**src/rtl/load_store_unit.sv**
```systemverilog
// load_store_unit: MEM-stage initiator for the byte-addressed Data_mem; splits misaligned accesses.
// Build option MISALIGN_TRAP_EN: misaligned requests answer with misalign_err instead of being split.
module load_store_unit #(
  parameter int XLEN      = 32,
  parameter int WORD_STEP = 4
) (
  input  logic            clk,
  input  logic            rst,
  input  logic            req_valid,
  output logic            req_ready,
  input  logic            req_we,
  input  logic [1:0]      req_size,
  input  logic            req_unsigned,
  input  logic [XLEN-1:0] req_addr,
  input  logic [XLEN-1:0] req_wdata,
  output logic            resp_done,
  output logic [XLEN-1:0] resp_rdata,
  output logic [XLEN-1:0] mem_addr,
  output logic            MemWrite,
  output logic            MemRead,
  output logic            HalfOperation,
  output logic            ByteOperation,
  output logic [XLEN-1:0] data_write,
  input  logic [XLEN-1:0] data_read
`ifdef MISALIGN_TRAP_EN
  ,
  output logic            misalign_err
`endif
);

`ifdef MISALIGN_TRAP_EN
  typedef enum logic [1:0] {IDLE} state_e;
`else
  typedef enum logic [1:0] {IDLE, LD_HI, ST_BYTES} state_e;
`endif

  state_e          state_q, state_d;
  logic            resp_done_q, resp_done_d;
  logic [XLEN-1:0] resp_rdata_q, resp_rdata_d;
  logic            isByte, isHalf, misaligned;
  logic [XLEN-1:0] alignedShifted;

`ifdef MISALIGN_TRAP_EN
  logic            misalign_err_q, misalign_err_d;
`else
  // addr_q holds word address A for a split load, the start byte address for a split store
  logic [XLEN-1:0] addr_q, addr_d;
  logic [XLEN-1:0] loWord_q, loWord_d;
  logic [XLEN-1:0] wdata_q, wdata_d;
  logic [1:0]      offset_q, offset_d;
  logic [1:0]      size_q, size_d;
  logic            isUnsigned_q, isUnsigned_d;
  logic [1:0]      cnt_q, cnt_d;
  logic [1:0]      last_q, last_d;
  logic [XLEN-1:0] splitShifted;
`endif

  function automatic logic [XLEN-1:0] extendLoad(input logic [XLEN-1:0] raw,
                                                 input logic [1:0] size,
                                                 input logic uns);
    logic [XLEN-1:0] res;
    case (size)
      2'b00:   res = {{(XLEN-8){raw[7] & ~uns}}, raw[7:0]};
      2'b01:   res = {{(XLEN-16){raw[15] & ~uns}}, raw[15:0]};
      default: res = raw;
    endcase
    return res;
  endfunction

  assign isByte         = (req_size == 2'b00);
  assign isHalf         = (req_size == 2'b01);
  assign misaligned     = (isHalf & req_addr[0]) | (req_size[1] & (req_addr[1:0] != 2'b00));
  assign alignedShifted = data_read >> {req_addr[1:0], 3'b000};
`ifndef MISALIGN_TRAP_EN
  assign splitShifted   = XLEN'({data_read, loWord_q} >> {offset_q, 3'b000});
`endif

  assign req_ready  = (state_q == IDLE);
  assign resp_done  = resp_done_q;
  assign resp_rdata = resp_rdata_q;
`ifdef MISALIGN_TRAP_EN
  assign misalign_err = misalign_err_q;
`endif

  always_comb begin
    state_d       = state_q;
    resp_done_d   = 1'b0;
    resp_rdata_d  = resp_rdata_q;
    mem_addr      = '0;
    MemWrite      = 1'b0;
    MemRead       = 1'b0;
    HalfOperation = 1'b0;
    ByteOperation = 1'b0;
    data_write    = '0;
`ifdef MISALIGN_TRAP_EN
    misalign_err_d = 1'b0;
`else
    addr_d        = addr_q;
    loWord_d      = loWord_q;
    wdata_d       = wdata_q;
    offset_d      = offset_q;
    size_d        = size_q;
    isUnsigned_d  = isUnsigned_q;
    cnt_d         = cnt_q;
    last_d        = last_q;
`endif
    case (state_q)
      IDLE: begin
        if (req_valid) begin
          if (misaligned) begin
`ifdef MISALIGN_TRAP_EN
            resp_done_d    = 1'b1;
            misalign_err_d = 1'b1;
`else
            if (!req_we) begin
              MemRead      = 1'b1;
              mem_addr     = {req_addr[XLEN-1:2], 2'b00};
              addr_d       = {req_addr[XLEN-1:2], 2'b00};
              loWord_d     = data_read;
              offset_d     = req_addr[1:0];
              size_d       = req_size;
              isUnsigned_d = req_unsigned;
              state_d      = LD_HI;
            end else begin
              // The split store writes nothing in the accept cycle; bytes follow one per cycle
              addr_d  = req_addr;
              wdata_d = req_wdata;
              cnt_d   = 2'd0;
              last_d  = isHalf ? 2'd1 : 2'd3;
              state_d = ST_BYTES;
            end
`endif
          end else if (req_we) begin
            MemWrite      = 1'b1;
            HalfOperation = isHalf;
            ByteOperation = isByte;
            mem_addr      = req_addr;
            data_write    = req_wdata;
            resp_done_d   = 1'b1;
          end else begin
            MemRead      = 1'b1;
            mem_addr     = {req_addr[XLEN-1:2], 2'b00};
            resp_rdata_d = extendLoad(alignedShifted, req_size, req_unsigned);
            resp_done_d  = 1'b1;
          end
        end
      end
`ifndef MISALIGN_TRAP_EN
      LD_HI: begin
        MemRead      = 1'b1;
        mem_addr     = addr_q + XLEN'(WORD_STEP);
        resp_rdata_d = extendLoad(splitShifted, size_q, isUnsigned_q);
        resp_done_d  = 1'b1;
        state_d      = IDLE;
      end
      ST_BYTES: begin
        MemWrite      = 1'b1;
        ByteOperation = 1'b1;
        mem_addr      = addr_q + {{(XLEN-2){1'b0}}, cnt_q};
        data_write    = {{(XLEN-8){1'b0}}, wdata_q[{cnt_q, 3'b000} +: 8]};
        if (cnt_q == last_q) begin
          resp_done_d = 1'b1;
          state_d     = IDLE;
        end else begin
          cnt_d = cnt_q + 2'd1;
        end
      end
`endif
      default: state_d = IDLE;
    endcase
    // Reset must stop an in-progress split store before the next edge commits another byte
    if (rst) begin
      mem_addr      = '0;
      MemWrite      = 1'b0;
      MemRead       = 1'b0;
      HalfOperation = 1'b0;
      ByteOperation = 1'b0;
      data_write    = '0;
    end
  end

  always_ff @(posedge clk) begin
    if (rst) begin
      state_q      <= IDLE;
      resp_done_q  <= 1'b0;
      resp_rdata_q <= '0;
`ifdef MISALIGN_TRAP_EN
      misalign_err_q <= 1'b0;
`else
      addr_q       <= '0;
      loWord_q     <= '0;
      wdata_q      <= '0;
      offset_q     <= 2'd0;
      size_q       <= 2'd0;
      isUnsigned_q <= 1'b0;
      cnt_q        <= 2'd0;
      last_q       <= 2'd0;
`endif
    end else begin
      state_q      <= state_d;
      resp_done_q  <= resp_done_d;
      resp_rdata_q <= resp_rdata_d;
`ifdef MISALIGN_TRAP_EN
      misalign_err_q <= misalign_err_d;
`else
      addr_q       <= addr_d;
      loWord_q     <= loWord_d;
      wdata_q      <= wdata_d;
      offset_q     <= offset_d;
      size_q       <= size_d;
      isUnsigned_q <= isUnsigned_d;
      cnt_q        <= cnt_d;
      last_q       <= last_d;
`endif
    end
  end

endmodule
```
**config.mk**
```make
export PLATFORM = asap7
export DESIGN_NAME = load_store_unit
export DESIGN_NICKNAME = d
export VERILOG_FILES = /design/src/rtl/load_store_unit.sv
export SDC_FILE = /design/constraint.sdc
export NUM_CORES = 1
export LEC_CHECK = 0
export BUFFER_PORTS_ARGS = -buffer_cell BUFx2_ASAP7_75t_R
export CAP_MARGIN = 20
export CORE_MARGIN = 3
export CORE_UTILIZATION = 50
export CORNER = TC
export CTS_BUF_LIST = BUFx4_ASAP7_75t_R
export DETAILED_ROUTE_END_ITERATION = 10
export PLACE_DENSITY = 0.74
export SLEW_MARGIN = 15
export SYNTH_ARGS = -nofsm -noshare
export SYNTH_HDL_FRONTEND = slang
export SYNTH_SLANG_ARGS = --single-unit
```
**constraint.sdc**
```tcl
# times in ps, capacitances in fF
create_clock -name clk -period 800 [get_ports clk]
set_clock_uncertainty 10 [all_clocks]
set_input_delay 40 -clock clk [delete_from_list [all_inputs] [get_ports clk]]
set_output_delay 40 -clock clk [all_outputs]
set_load 3 [all_outputs]
```
; Word level (Yosys, flattened, before mapping)
; Cells that the tools add are included.
[totals]
ff_bits = 140
out_inout_bits = 102
[classes]
n_reduce_logical = 12
n_bitwise = 10
n_eq_ne = 12
addsub = 3
shifts = 3
muxes = 51
[ops]
columns = op, n
row1 = $mux W32, 11
row2 = $pmux W32 S2, 4
row3 = $pmux W32 S3, 1
row4 = $shr A64 B5 Y32, 1
row5 = $add A32 B2 Y32, 1
row6 = $add A32 B3 Y32 const B, 1
row7 = $shiftx A32 B6 Y8, 1
row8 = $shr A32 B5 Y32, 1
row9 = $mux W2, 10
row10 = $mux W1, 19
row11 = $reduce_and A4 Y1, 3
row12 = $ne A2 B2 Y1 const B, 5
row13 = $pmux W2 S2, 2
row14 = $and A1 B1 Y1, 6
row15 = $eq A2 B1 Y1 const B, 3
row16 = $logic_not A2 Y1, 3
row17 = $pmux W1 S2, 3
row18 = $reduce_and A3 Y1, 2
row19 = $reduce_bool A2 Y1, 3
row20 = $reduce_and A5 Y1, 1
row21 = $ne A2 B1 Y1 const B, 2
row22 = $not A1 Y1, 3
row23 = $pmux W1 S3, 1
row24 = $add A2 B1 Y2 const B, 1
row25 = 3 further kinds, 3

; Logic depth before layout (Yosys ltp)
; Gate-level depths: netlist (run 1).
[depth]
ltp_word = 7
depth_mapped = 10

; Least setup slack after synthesis (run 1)
; Ideal clock, no wire load.
[synth_timing]
kind = flip-flop to output port
start = register cnt_q[0]
end = output mem_addr[24]
path_stages_with_launch = 11
slack_ps = 379.1
n_path_buf = 3
arrival_ps = 370.9
cell_sequence = DFFHQNx1 -> BUFx2 -> BUFx2 -> OR2x2 -> FAx1 -> INVx1 -> AND3x1 -> BUFx2 -> OR4x1 -> AO22x1 -> AO32x1
[synth_via]
elab_chain_len = 3
[synth_lines]
columns = item, line_no
row1 = from (decl), 53  ; logic [1:0] cnt_q, cnt_d;
row2 = from (signal assigned), 212  ; cnt_q <= cnt_d;
row3 = $add A32 B2 Y32, 159  ; mem_addr = addr_q + {{(XLEN-2){1'b0}}, cnt_q};
row4 = $pmux W32 S3, 107  ; case (state_q)
row5 = $mux W32, 172  ; if (rst) begin
row6 = to (decl), 18  ; output logic [XLEN-1:0] mem_addr,
; No other way between the ends.

; Final worst setup path (run 1)
; Ends and elaborated chain as after synthesis.

==> results of run 1 <==
[cell usage after synthesis (23+ instances only)]
cell type | number | share of area
OA21x2 | 65 | 0.045
OA211x2 | 179 | 0.14
AND3x1 | 23 | 0.014
AND2x2 | 56 | 0.033
BUFx2 | 112 | 0.056
OR2x2 | 33 | 0.020
OR3x1 | 41 | 0.024
OR4x1 | 50 | 0.035
AO21x1 | 49 | 0.029
INVx1 | 122 | 0.036
OAI21x1 | 31 | 0.025
NAND2x1 | 148 | 0.088
DFFHQNx1 | 140 | 0.28
AO32x1 | 60 | 0.048
[what timing repair did]
action	in CTS	in global routing
endpoints found under the hold margin	82	13
endpoints found under the setup margin	0	0
hold buffers	132	13
[final timing paths]
path | cells after the start | startpoint | end
max | 8 | cnt_q[0] | mem_addr[24]
min | 3 | data_read[10] | loWord_q[10]
max reg2reg | 5 | state_q[0] | resp_rdata[8]
min reg2reg | 1 | last_q[0] | last_q[0]
[routing by layer]
metal | wire length [um] | track usage
M7 | 0 | 0
M6 | 0 | 0
M5 | 267 | 0.0382
M4 | 507 | 0.0341
M3 | 2140 | 0.193
M2 | 1470 | 0.197
[power by group through the flow]
stage | Sequential (mW) | Clock, mW | Combinational, mW
final | 0.239 | 0.129 | 0.144
after global placement | 0.248 | 0 | 0.131
after CTS | 0.239 | 0.130 | 0.143
after global routing | 0.240 | 0.136 | 0.151
after detailed placement | 0.248 | 0 | 0.132
after floorplan | 0.242 | 0 | 0.110
[worst max-delay path, delay by kind of cell (launching register included)]
| family | cells | cell delay, ps |
|---|---|---|
| DFF | 1 | 125 |
| AOI/OAI and AO/OA | 2 | 57 |
| and+or+nand+nor | 3 | 165 |
| adders and majority gates | 1 | 42 |
| buffers and inverters | 2 | 105 |
[cells in the final DEF (no fill, tap or decap), types with 2 or more instances in the layout]
cell      synthesis  layout
INVx1           122     121
AND3x1           23      23
OR3x1            41      41
OR5x1             8       8
OR2x2            33      33
OAI21x1          31      31
BUFx4             0      19
XNOR2x2           4       4
BUFx2           112     349
AOI21x1          16      16
AO22x1            3       3
AO21x1           49      49
NAND3x1           8       8
AND4x1            5       5
OA33x2            8       8
AOI22x1           2       2
AND2x2           56      56
NOR3x1            5       5
INVx2             1       7
INVx4             0       4
OA211x2         179     179
INVx3             0       3
AOI211x1         19      19
OR4x1            50      50
OA222x2           2       2
OA31x2            9       9
DFFHQNx1        140     139
BUFx3             6       6
NOR2x1           22      22
NAND2x1         148     148
XOR2x2            5       5
AO32x1           60      60
OA21x2           65      65
AO221x1           3       3
[cell type report]
cell class	count	area, um2
clock buffers	19	1.94
fillers	1576	116
multi-input cells	859	91.3
inverters	123	5.42
clock inverters	13	0.948
repair buffers	355	26.0
flip-flops and latches	140	40.9
well taps	124	3.62
[kinds of logic after synthesis]
| group | Yosys count |
|---|---|
| xor+xnor | 10 |
| fa+ha+maj | 1 |
| flops | 140 |
| compound gates | 447 |
| simple gates | 401 |
| buf+inv | 245 |
[flip-flops by register name, indices dropped and copies added, names as in the netlist]
| register | cells |
|---|---|
| cnt_q | 2 |
| addr_q | 32 |
| resp_rdata | 32 |
| offset_q | 2 |
| loWord_q | 32 |
| isUnsigned_q | 1 |
| resp_done | 1 |
| size_q | 2 |
| state_q | 2 |
| wdata_q | 32 |
| last_q | 2 |
[stage by stage]
stage,setup WS (ps),hold WS (ps),power (mW)
finish,166,5.38,0.513
global route,148,0.195,0.528
CTS,175,0.455,0.512
detailed placement,261,46.2,0.379
global placement,271,45.8,0.379
floorplan,379,42.1,0.352
==> results.cfg, run 1 <==
[critical_path]
worstPathMaxFanout = 27
max_stage_delay_ps = 125
crit_chain = OR2x2, FAx1, INVx1, AND3x1, OR4x1, AO22x1, AO32x1, BUFx2
critical_path.slowest_cell = DFFHQNx1
rrSetupSlack_ps = 300
critPathLaunchType = flop
arrival_ps = 584
end_kind = primary output
worstSetupPathType = flop to primary output
worstPathRequired_ps = 750

[floorplan]
initial_utilization = 0.514
die_width_um = 23.1
coreArea_um2 = 286
die_h_um = 23.1
io_pins = 205
rows = 62
die_area_um2 = 535

[clocking]
numCtsBuffers = 17
root_buffer = BUFx4
path_clk_slew_ps = 26
clock_tree.htree_level_count = 4
clkSinkCount = 140
cts.repair.resized = 0
cts_tree = done
clock_latency_ps = 79
cts.path.max_buffers = 2
post-cts-setup-buffer-count = 0

[pwr]
combinationalPowerShare = 0.282
pwr-share-seq = 0.466
peakVddDrop_uv = 1400
power_density_mw_per_mm2 = 3020
p_sw_frac = 0.329
p_int_mw = 0.344
p_sw_mw = 0.169
leakage_nw = 156
pwr-share-clk = 0.252

[placement]
hpwl_um = 3150
io_buffers = 204
place_congestion = 0.583
place_area_um2 = 157
dp_cells = 1456

[synthesis]
synthXorXnorAreaFrac = 0.0110
synth.yosys.seq_area_share = 0.278
synth_compound_area_frac = 0.357
synth_area_um2 = 147
synthCells = 1244
synthFlopType = DFFHQNx1
syn_nets = 1348
syn_avg_cell_area_um2 = 0.118
synth_seq_cells = 140
synthArstFlopShare = 0
synth-simple-area-share = 0.253
synth_warnings = 1
synthAdderAreaFrac = 0.00139
synth.distinct_cells = 37
synth_comb_area_leader = compound AO/OA/AOI/OAI gates

[finish]
final_area_um2 = 170
antenna_cells = 0
final_nets = 1600
fin_cells = 1633
drive_above_1_share = 0.499
area_growth_pct = 15.8
utilization = 0.595

[grt]
grt_pass1_wl_um = 6490
grt_max_degree = 83
grt_pass1_vias = 11800
gr-usage-all-layers = 0.0953
grt_overflow_total = 0

[detailed_routing]
ant_nets = 0
wire_per_inst_um = 2.69
drc = 0
drt_iter0_drc = 318
routed_wl_um = 4390
drt-vias-per-instance = 8.12
vias = 13300
dr.pass1.iters = 4

[timing]
fin_tns_setup_ps = 0
fin_crit_ps = 634
fmax_ghz = 1.58
hold_viol = 0
rsz0062_at_grt = no
tightest_slew_ps = 277
slew_violations = 0
setup_violations = 0
fin_crit_sh = 0.792
relSlewSlack = 0.136

[run]
drv_cap = 0

[worst_hold_path]
hp-class = primary input to flop

[status]
run_status = completed
(Power assumes the default switching activity.)
==> run 2: changes to the inputs <==
Settings changed: PLACE_DENSITY 0.74 to 0.77.
Clock period 800 ps to 560 ps, I/O delays scaled along.
==> run 2 against run 1 <==
Effect of this change:
- worst setup slack worse by 130 ps
- combinational power is 49% higher
- global-route usage is 0.23 points higher
- final cell count is 4.0% higher
- critical endpoint is now data_write[1]
- total power is 46% higher
- first-iteration DRC count is 31% higher
- design area is 3.1% higher
- sequential power is 43% higher
- sequential cell count stayed put
- largest cell class unchanged
- core utilization is 1.8 points higher
- count of clock-buffer cells in the layout is 2 lower
==> results.cfg, run 2 (synthesis results as in run 1) <==
[detailed_routing]
wl_m2_um = 1460
dr_wl_m3_um = 2240
drt-vias-per-instance = 8.09
wire_per_inst_um = 2.70
dr.pass1.iters = 4
drt_iter0_drc = 415
vias = 13700
drc = 0
ant_nets = 0
m4_wirelength_um = 596
routed_wl_um = 4580

[critical_path]
worstPathMaxFanout = 34
worstSetupPathType = flop to primary output
worstPathRequired_ps = 522
critPathLaunchType = flop
arrival_ps = 481
rrSetupSlack_ps = 164
end_kind = primary output

[timing]
fin_crit_sh = 0.927
setup_violations = 0
slew_violations = 0
fin_tns_setup_ps = 0
relSlewSlack = 0.224
fmax_ghz = 1.93
tightest_slew_ps = 248
fin_crit_ps = 519
fin_hold_ws_ps = 3.88
rsz0062_at_grt = no
hold_viol = 0
worst_slack_ps = 40.8

[pwr]
peakVddDrop_uv = 1700
leakage_nw = 161
power_mw = 0.746
power_density_mw_per_mm2 = 4260

[finish]
final_area_um2 = 175
final_common_cell = BUFx2
final_nets = 1667
fin_cells = 1699
final.fill_count = 1534
antenna_cells = 0
area_growth_pct = 19.4
drive_above_1_share = 0.520
utilization = 0.614
final_cell_mix = BUFx2 (407), OA211x2 (179), NAND2x1 (148)

[run]
drv_cap = 0

[clocking]
clock_latency_ps = 79
clock_tree.htree_level_count = 4
cts.repair.resized = 0
cts.path.max_buffers = 2
path_clk_slew_ps = 28
cts_tree = done
root_buffer = BUFx4
clkSinkCount = 140
numCtsBuffers = 17

[floorplan]
initial_utilization = 0.514
die_h_um = 23.1
rows = 62
die_area_um2 = 535
die_width_um = 23.1
io_pins = 205
coreArea_um2 = 286

[grt]
gr-usage-all-layers = 0.0976
grt_max_degree = 81
grt_overflow_total = 0
grt_pass1_wl_um = 6670
grt_pass1_vias = 12200

[status]
run_status = completed

[placement]
place_area_um2 = 158
place_congestion = 0.565
place_ws_ps = 138
dp_cells = 1465
hpwl_um = 3220
io_buffers = 204

[worst_hold_path]
hp-class = primary input to flop
-- run 2: cell count changes in the layout (fill, tap and decap cells not counted), sizes merged --
cell	before	now
BUF	374	439
INV	136	137
-- run 2: metal layers --
layer / track usage / up-vias
M1: - / 5161
M2: 0.203 / 7276
M3: 0.200 / 1121
M4: 0.0327 / 188
M5: 0.0372 / 2
M6: 0 / 0
M7: 0 / -
-- run 2: cell type report --
type | count | area (um2) | share of cell area
Clock inverter | 14 | 1.21 | 0.00690
Sequential cell | 140 | 40.9 | 0.233
Multi-Input combinational cell | 859 | 91.3 | 0.521
Inverter | 123 | 5.42 | 0.0309
Timing Repair Buffer | 422 | 31.1 | 0.177
Tap cell | 124 | 3.62 | 0.0206
Clock buffer | 17 | 1.74 | 0.00990
-- run 2: path summary, 6_finish.rpt --
path / from / end / cells after the start
worst max-delay path: state_q[1] / data_write[1] / 5
worst min-delay path: req_addr[27] / addr_q[27] / 4
worst max register to register: offset_q[1] / resp_rdata[26] / 6
worst min register to register: last_q[0] / last_q[0] / 1
-- run 2: where the power goes --
group          switching (mW)  internal, mW  total [mW]
clock                   0.123        0.0664       0.189
combinational           0.108         0.107       0.215
sequential             0.0215         0.320       0.342
total                   0.252         0.494       0.746
-- run 2: repair_timing --
item | 4_1_cts | 5_1_grt
setup buffers | 0 | 0
endpoints found under the hold margin | 103 | 21
hold buffers | 182 | 21
-- run 2: critical path, cell delays in order (launching register included) --
cell and delay, ps:
DFFHQNx1 107, AND3x1 58, AND2x2 32, AND3x1 109
AO32x1 59, BUFx2 28
